[config.mk]
export PLATFORM = asap7
export DESIGN_NAME = block_renderer
export DESIGN_NICKNAME = d
export VERILOG_FILES = /design/src/rtl/gameplay_pkg.sv /design/src/rtl/block_renderer_rect_scanner.sv /design/src/rtl/block_renderer.sv
export SDC_FILE = /design/constraint.sdc
export NUM_CORES = 1
export LEC_CHECK = 0
export CORE_UTILIZATION = 35
export CORNER = BC
export CTS_BUF_LIST = BUFx2_ASAP7_75t_R BUFx4_ASAP7_75t_R BUFx8_ASAP7_75t_R
export DETAILED_ROUTE_END_ITERATION = 10
export DONT_BUFFER_PORTS = 1
export GPL_TIMING_DRIVEN = 1
export SYNTH_ARGS = -nofsm -noshare
export SYNTH_HDL_FRONTEND = slang
export SYNTH_HIERARCHICAL = 1
export SYNTH_MINIMUM_KEEP_SIZE = 0
export SYNTH_SLANG_ARGS = --single-unit
export TNS_END_PERCENT = 5
[constraint.sdc]
# times in ps, capacitances in fF
create_clock -name clk -period 876 [get_ports clk]
set_input_delay 219 -clock clk [delete_from_list [all_inputs] [get_ports clk]]
set_output_delay 219 -clock clk [all_outputs]
set_load 1 [all_outputs]
[src/rtl/gameplay_pkg.sv]
// Shared gameplay definitions used by the renderer.
// Holds the screen geometry, the erase colour, the named colour codes and the
// render FSM state encoding. There are no ports; modules import this package.
package gameplay_pkg;

  localparam int SCREEN_W = 160;
  localparam int SCREEN_H = 120;

  localparam logic [2:0] COL_BLACK   = 3'b000;
  localparam logic [2:0] COL_BLUE    = 3'b001;
  localparam logic [2:0] COL_GREEN   = 3'b010;
  localparam logic [2:0] COL_CYAN    = 3'b011;
  localparam logic [2:0] COL_RED     = 3'b100;
  localparam logic [2:0] COL_MAGENTA = 3'b101;
  localparam logic [2:0] COL_YELLOW  = 3'b110;
  localparam logic [2:0] COL_WHITE   = 3'b111;

  localparam logic [2:0] BG_COLOUR = COL_BLACK;

  typedef enum logic [1:0] {
    ST_IDLE  = 2'd0,
    ST_ERASE = 2'd1,
    ST_DRAW  = 2'd2,
    ST_DONE  = 2'd3
  } render_state_t;

endpackage

[src/rtl/block_renderer_rect_scanner.sv]
// Row-major rectangle scanner: cx counts 0..BLOCK_W-1 (inner), cy counts
// 0..BLOCK_H-1 (outer), advancing one position per cycle while step is high.
// Ports:
//   clk, reset : clock and synchronous active-high reset
//   clear      : return both counters to zero (wins over step)
//   step       : advance to the next pixel position
//   cx, cy     : current pixel offset inside the rectangle
//   last       : high while the counters sit on the final pixel
module rect_scanner #(
  parameter int BLOCK_W = 20,
  parameter int BLOCK_H = 4
) (
  input  logic       clk,
  input  logic       reset,
  input  logic       clear,
  input  logic       step,
  output logic [4:0] cx,
  output logic [3:0] cy,
  output logic       last
);

  localparam logic [4:0] CX_MAX = 5'(BLOCK_W - 1);
  localparam logic [3:0] CY_MAX = 4'(BLOCK_H - 1);

  logic [4:0] cx_q;
  logic [3:0] cy_q;

  always_ff @(posedge clk) begin
    if (reset || clear) begin
      cx_q <= '0;
      cy_q <= '0;
    end else if (step) begin
      if (cx_q == CX_MAX) begin
        cx_q <= '0;
        cy_q <= (cy_q == CY_MAX) ? 4'd0 : cy_q + 4'd1;
      end else begin
        cx_q <= cx_q + 5'd1;
      end
    end
  end

  assign cx   = cx_q;
  assign cy   = cy_q;
  assign last = (cx_q == CX_MAX) && (cy_q == CY_MAX);

endmodule

[src/rtl/block_renderer.sv]
// Block renderer: turns the current block position into a pixel stream for
// the VGA adapter. Each request first erases the previously drawn rectangle
// (unless keep marks the old block as landed) and then draws the new one.
// Ports:
//   clk, reset            : clock and synchronous active-high reset
//   start, keep           : render request and erase suppression (IDLE only)
//   new_x, new_y          : left/top edge of the block
//   colour_in             : block colour
//   x, y, colour, plot    : registered pixel write to the VGA adapter
//   busy                  : frame in progress
//   done                  : one-cycle completion pulse
module block_renderer
  import gameplay_pkg::*;
#(
  parameter int         BLOCK_W   = 20,
  parameter int         BLOCK_H   = 4,
  parameter int         SCREEN_W  = gameplay_pkg::SCREEN_W,
  parameter int         SCREEN_H  = gameplay_pkg::SCREEN_H,
  parameter logic [2:0] BG_COLOUR = gameplay_pkg::BG_COLOUR
) (
  input  logic       clk,
  input  logic       reset,
  input  logic       start,
  input  logic       keep,
  input  logic [7:0] new_x,
  input  logic [6:0] new_y,
  input  logic [2:0] colour_in,
  output logic [7:0] x,
  output logic [6:0] y,
  output logic [2:0] colour,
  output logic       plot,
  output logic       busy,
  output logic       done
);

  localparam logic [8:0] SCR_W9 = 9'(SCREEN_W);
  localparam logic [7:0] SCR_H8 = 8'(SCREEN_H);

  // Sums are one bit wider than the screen coordinates, so a block hanging
  // off the right/bottom edge is clipped instead of wrapping to column 0.
  function automatic logic on_screen(input logic [8:0] sx, input logic [7:0] sy);
    return (sx < SCR_W9) && (sy < SCR_H8);
  endfunction

  render_state_t state_q;
  logic [7:0] lat_x_q, last_x_q;
  logic [6:0] lat_y_q, last_y_q;
  logic [2:0] lat_col_q;
  logic       have_last_q;
  logic [7:0] x_q;
  logic [6:0] y_q;
  logic [2:0] colour_q;
  logic       plot_q, busy_q, done_q;

  logic [4:0] cx;
  logic [3:0] cy;
  logic       scan_last;
  logic       scanning_d, erasing_d, scan_clear_d;
  logic [7:0] base_x_d;
  logic [6:0] base_y_d;
  logic [8:0] sum_x_d;
  logic [7:0] sum_y_d;

  assign erasing_d    = (state_q == ST_ERASE);
  assign scanning_d   = erasing_d || (state_q == ST_DRAW);
  // Counters are held at zero between frames and rewound between phases.
  assign scan_clear_d = !scanning_d || scan_last;

  rect_scanner #(
    .BLOCK_W (BLOCK_W),
    .BLOCK_H (BLOCK_H)
  ) u_scan (
    .clk   (clk),
    .reset (reset),
    .clear (scan_clear_d),
    .step  (scanning_d),
    .cx    (cx),
    .cy    (cy),
    .last  (scan_last)
  );

  // Address stage: pixel position from the counters, registered below
  assign base_x_d = erasing_d ? last_x_q : lat_x_q;
  assign base_y_d = erasing_d ? last_y_q : lat_y_q;
  assign sum_x_d  = {1'b0, base_x_d} + {4'b0, cx};
  assign sum_y_d  = {1'b0, base_y_d} + {4'b0, cy};

  // Output stage: FSM and registered pixel write
  always_ff @(posedge clk) begin
    if (reset) begin
      state_q     <= ST_IDLE;
      x_q         <= '0;
      y_q         <= '0;
      colour_q    <= '0;
      plot_q      <= 1'b0;
      busy_q      <= 1'b0;
      done_q      <= 1'b0;
      have_last_q <= 1'b0;
    end else begin
      plot_q <= 1'b0;
      done_q <= 1'b0;
      if (scanning_d) begin
        x_q      <= sum_x_d[7:0];
        y_q      <= sum_y_d[6:0];
        colour_q <= erasing_d ? BG_COLOUR : lat_col_q;
        plot_q   <= on_screen(sum_x_d, sum_y_d);
      end
      unique case (state_q)
        ST_IDLE: begin
          if (start) begin
            lat_x_q   <= new_x;
            lat_y_q   <= new_y;
            lat_col_q <= colour_in;
            busy_q    <= 1'b1;
            state_q   <= (have_last_q && !keep) ? ST_ERASE : ST_DRAW;
          end
        end
        ST_ERASE: begin
          if (scan_last) state_q <= ST_DRAW;
        end
        ST_DRAW: begin
          if (scan_last) begin
            state_q <= ST_DONE;
            done_q  <= 1'b1;
          end
        end
        ST_DONE: begin
          last_x_q    <= lat_x_q;
          last_y_q    <= lat_y_q;
          have_last_q <= 1'b1;
          busy_q      <= 1'b0;
          state_q     <= ST_IDLE;
        end
        default: state_q <= ST_IDLE;
      endcase
    end
  end

  assign x      = x_q;
  assign y      = y_q;
  assign colour = colour_q;
  assign plot   = plot_q;
  assign busy   = busy_q;
  assign done   = done_q;

endmodule

# [Word level (Yosys, flattened, before mapping)]
# Cells that the tools add are included.
# Widths: inputs -> output; s select.
[totals] ff_bits=66 out_inout_bits=21
[classes] add_sub_neg=4 n_lt_le_gt_ge=2 eq_ne=8 mux=13 bitwise_logic=3 reduce_logical=17
[ops] op="$add 8x5->9" n=1
[ops] op="$lt 9x8->1 const B" n=1
[ops] op="$add 7x4->8" n=1
[ops] op="$lt 8x7->1 const B" n=1
[ops] op="$mux 2" n=4
[ops] op="$mux 8" n=1
[ops] op="$pmux 2 s4" n=1
[ops] op="$mux 7" n=1
[ops] op="$ne 2x2->1 const B" n=3
[ops] op="$reduce_and 2->1" n=3
[ops] op="$reduce_and 3->1" n=2
[ops] op="$add 5x1->5 const B" n=1
[ops] op="$eq 5x5->1 const B" n=1
[ops] op="$mux 5" n=1
[ops] op="$add 4x1->4 const B" n=1
[ops] op="$eq 2x2->1 const B" n=2
[ops] op="$eq 4x2->1 const B" n=1
[ops] op="$mux 4" n=1
[ops] op="$reduce_or 2->1" n=2
[ops] op="$logic_and 1x1->1" n=3
[ops] op="$logic_or 1x1->1" n=3
[ops] op="$mux 3" n=1
[ops] op="$not 1->1" n=3
[ops] op="$eq 2x1->1 const B" n=1
[ops] op="other kinds (5)" n=7

# [Logic depth before layout (Yosys ltp)]
[depth] word_depth=5 depth_mapped=13 mapped_depth_nobuf=11

# [Cells and area by module]
# The synthesis kept the hierarchy.
[modules_own_cells] module="block_renderer" n_inst=1 cells_per_inst=366 area_each_um2=46.816 seq_area_each_um2=16.621
[modules_own_cells] module="rect_scanner" n_inst=1 cells_per_inst=55 area_each_um2=6.882 seq_area_each_um2=2.624

# [Worst setup path after synthesis]
# No wires, ideal clock.
[synth_path] path_kind="in2reg" startpoint="input reset" endpoint="register lat_y_q[2]" t_arrival_ps=367.5 required_time_ps=868.2 path_slack_ps=500.7 path_stages=7 cell_sequence="BUFx2 > INVx1 > AND4x1 > BUFx3 > BUFx2 > NOR2x1 > AO21x1"
[synth_between] elab_chain_len=2
[synth_lines] item="from (decl)" line="block_renderer.sv:22" text="input logic reset,"
[synth_lines] item="$not 1->1 (no source line)"
[synth_lines] item="$reduce_and 3->1 (no source line)"
[synth_lines] item="to (signal assigned)" line="block_renderer.sv:112" text="lat_y_q <= new_y;"
[synth_lines] item="to (decl)" line="block_renderer.sv:47" text="logic [6:0] lat_y_q, last_y_q;"
# Every way passes these cells.
# A chain may end at the register's enable or synchronous reset.

# [Worst setup path in the final report]
[layout_path] startpoint="register state_q[1]" endpoint="register y_q[4], in the netlist y[4]"
[layout_between] elab_chain_len=3 elab_cells_between_ends=5 cone_classes="add/sub (1); eq/ne (2); mux (1); reduce/logical (1)"
[layout_lines] item="from (decl)" line="block_renderer.sv:45" text="render_state_t state_q;"
[layout_lines] item="from (signal assigned)" line="block_renderer.sv:115" text="state_q <= (have_last_q && !keep) ? ST_ERASE : ST_DRAW;"
[layout_lines] item="$eq 2x1->1" line="block_renderer.sv:64" text="assign erasing_d = (state_q == ST_ERASE);"
[layout_lines] item="$mux 7" line="block_renderer.sv:84" text="assign base_y_d = erasing_d ? last_y_q : lat_y_q;"
[layout_lines] item="$add 7x4->8" line="block_renderer.sv:86" text="assign sum_y_d = {1'b0, base_y_d} + {4'b0, cy};"
[layout_lines] item="to (signal assigned)" line="block_renderer.sv:104" text="y_q <= sum_y_d[6:0];"
[layout_lines] item="to (decl)" line="block_renderer.sv:51" text="logic [6:0] y_q;"
# Parallel ways exist; a longest one is shown, timed or not.

==> results.json <==
{
  "grt_first_pass_wirelength_um": 1536,
  "synth.area.top_cells": "DFFHQNx1, AO21x1, NOR2x1",
  "gp_congestion": 0.5356,
  "ys_warn_count": 33,
  "dr.pass1.iters": 4,
  "yosysTopAreaCellShare": 0.3584,
  "grt_pass1_vias": 3122,
  "hold_path_class": "reg -> reg",
  "start_util": 0.3590,
  "synth_most_common_cell": "DFFHQNx1",
  "worst_slack_ps": 464.5,
  "via_count": 3506,
  "power_leakage_nw": 33.79,
  "async_reset_ff_frac": 0,
  "cp_max_fo": 37,
  "tightestPinTransition_ps": 233.9,
  "cts_resized": 0,
  "worstPathCellList": "NAND2x1 -> AO21x2 -> FAx1 -> INVx1 -> OA211x2 -> OR3x1 -> AND2x2 -> OA211x2 -> OR3x1 -> OA211x2",
  "finalCriticalPeriod_ps": 411.5,
  "cpMaxStageDelayCell": "DFFHQNx1",
  "syn_to_final_growth_pct": 2.878,
  "cts_buffers": 9,
  "postSynthAreaPerCell_sq_um": 0.1275,
  "skew_ps": 3.069,
  "period_share": 0.4698,
  "yosys.area.top_type": "DFFHQNx1",
  "drv_cap": 0,
  "ys_seq_elements": 66,
  "seq_area_frac_synth": 0.3584,
  "cp_slowest_stage_delay_ps": 120,
  "rsz0062_at_grt": "no",
  "io_buffers": 0,
  "row_count": 45,
  "ioPinCount": 43,
  "drtIter0Drc": 54,
  "chipHeight_um": 14.39,
  "stdcell_count": 502,
  "syn_nets": 445,
  "cts_tree": "built",
  "nets": 432,
  "start_kind": "flip-flop",
  "postCtsSetupBuffers": 0,
  "post_drt_wl_per_cell_um": 1.960,
  "ys.flop_type": "DFFHQNx1",
  "synthCells": 421,
  "nFillCells": 695,
  "ctsHoldBuffers": 0,
  "drc": 0,
  "ctsHtreeMaxLevel": 3,
  "outcome": "completed",
  "dieArea_sq_um": 207.0,
  "p_total_w": 0.0002702,
  "layout-drive-gt1-share": 0.2888,
  "clockBufferDepth": 2,
  "cts_sinks": 66,
  "drtAntennaViolNets": 0,
  "via_per_inst": 6.984,
  "powerDensity_nw_per_um2": 4891,
  "clock.fmax_mhz": 2430,
  "wl_um": 984,
  "cp.required_ps": 922,
  "setup_viol": 0,
  "dieWidth_um": 14.39,
  "finalHoldViolations": 0,
  "clk_latency_ps": 47,
  "overflow": 0,
  "end_kind": "flip-flop",
  "dp_hpwl_um": 726.6,
  "utilization": 0.3693,
  "synth_area_sq_um": 53.70,
  "coreArea_sq_um": 149.6,
  "synthTopCellsByCount": "DFFHQNx1, INVx1, AO21x1, NOR2x1, AND2x2",
  "cp.arrival_ps": 457,
  "critPathKind": "reg -> reg",
  "slew_violations": 0,
  "placedCellCount": 487,
  "cts.clk_slew.worst_paths_ps": 17,
  "crit_top_cell": "OA211x2",
  "slew_headroom": 0.2689,
  "grt_max_degree": 38,
  "cts-root-buf": "BUFx4",
  "grt_usage": 0.05831,
  "n_antenna_cell": 0,
  "synth.distinct_cells": 44,
  "vdd_drop_max_uv": 879.0,
  "setup_tns_ps": 0,
  "dpl_worst_slack_ps": 433.0
}
## cells by family (layout without fill, tap and decap cells)
family	after synthesis	count (layout)	synth area share
simple gates	141	141	0.2389
compound gates	117	117	0.2493
buf+inv	77	68	0.09286
flops	66	66	0.3584
xor+xnor	15	15	0.04561
fa+ha+maj	5	5	0.01493
## sequential cells by signal, indices dropped and copies added, names as in the netlist, 2 cells and up
signal	cells
last_y_q	7
y	7
u_scan/cy	4
x	8
u_scan/cx	5
state_q	2
lat_col_q	3
lat_x_q	8
colour	3
last_x_q	8
lat_y_q	7
## cells in the final DEF (no fill, tap or decap), types with 3 or more instances in the layout
master	n
AND2x2	24
AND3x1	18
AND4x1	7
AND4x2	3
AO211x2	4
AO21x1	41
AO21x2	3
AOI211x1	4
AOI21x1	17
BUFx4	9
DFFHQNx1	66
INVx1	49
INVx2	3
INVx3	3
MAJx2	3
NAND2x1	17
NOR2x1	35
OA211x2	14
OA21x2	19
OAI21x1	4
OR2x2	8
OR3x1	15
OR4x1	7
XNOR2x1	3
XNOR2x2	11
## report_power, final
part	total, W	internal, W	leakage (nW)	switching, W
registers	0.000139	0.000128	10.2	0.0000113
clock network	0.0000751	0.0000324	1.08	0.0000427
logic	0.0000559	0.0000302	22.5	0.0000257
## worst max-delay path: cells and delay by family, from the launching register on
kind / cells / cell delay, ps
flip-flops: 1 / 120
AND/OR/NAND/NOR: 4 / 116
AO/OA/AOI/OAI: 4 / 116
adder cells (fa/ha/maj): 1 / 25
buffers and inverters: 1 / 15
## cell type report
cell class / count / area (sq um) / share of cell area
clock buffer: 10 / 1.094 / 0.01979
clock inverter: 5 / 0.3645 / 0.006598
inverter: 53 / 2.449 / 0.04434
multi-input combinational: 278 / 29.47 / 0.5334
sequential: 66 / 19.25 / 0.3484
tap: 90 / 2.624 / 0.04751
## per-layer routing
metal | vias up | routed length [um] | global-route usage
M7 | - | 0 | 0
M6 | 0 | 0 | 0
M5 | 0 | 37 | 0.02941
M4 | 33 | 77 | 0.01838
M3 | 182 | 416 | 0.09455
M2 | 1897 | 452 | 0.1469
M1 | 1394 | - | -
## stage by stage
stage	instance area, sq um	hold WS [ps]
global placement	53.79	35.38
CTS	55.24	36.24
detailed placement	53.79	36.03
floorplan	53.70	33.72
finish	55.24	36.01
global route	55.24	37.50
## final timing paths
check	cells past startpoint	to	slack, ps	startpoint
worst max register to register	10	y[4]$_SDFFE_PP0P_	464	state_q[1]$_SDFFE_PP0P_
worst min-delay path	1	have_last_q$_SDFFE_PP0P_	36	have_last_q$_SDFFE_PP0P_
worst max-delay path	10	y[4]$_SDFFE_PP0P_	464	state_q[1]$_SDFFE_PP0P_
worst min register to register	1	have_last_q$_SDFFE_PP0P_	36	have_last_q$_SDFFE_PP0P_
Note: power is estimated with default switching activity, not from simulation.
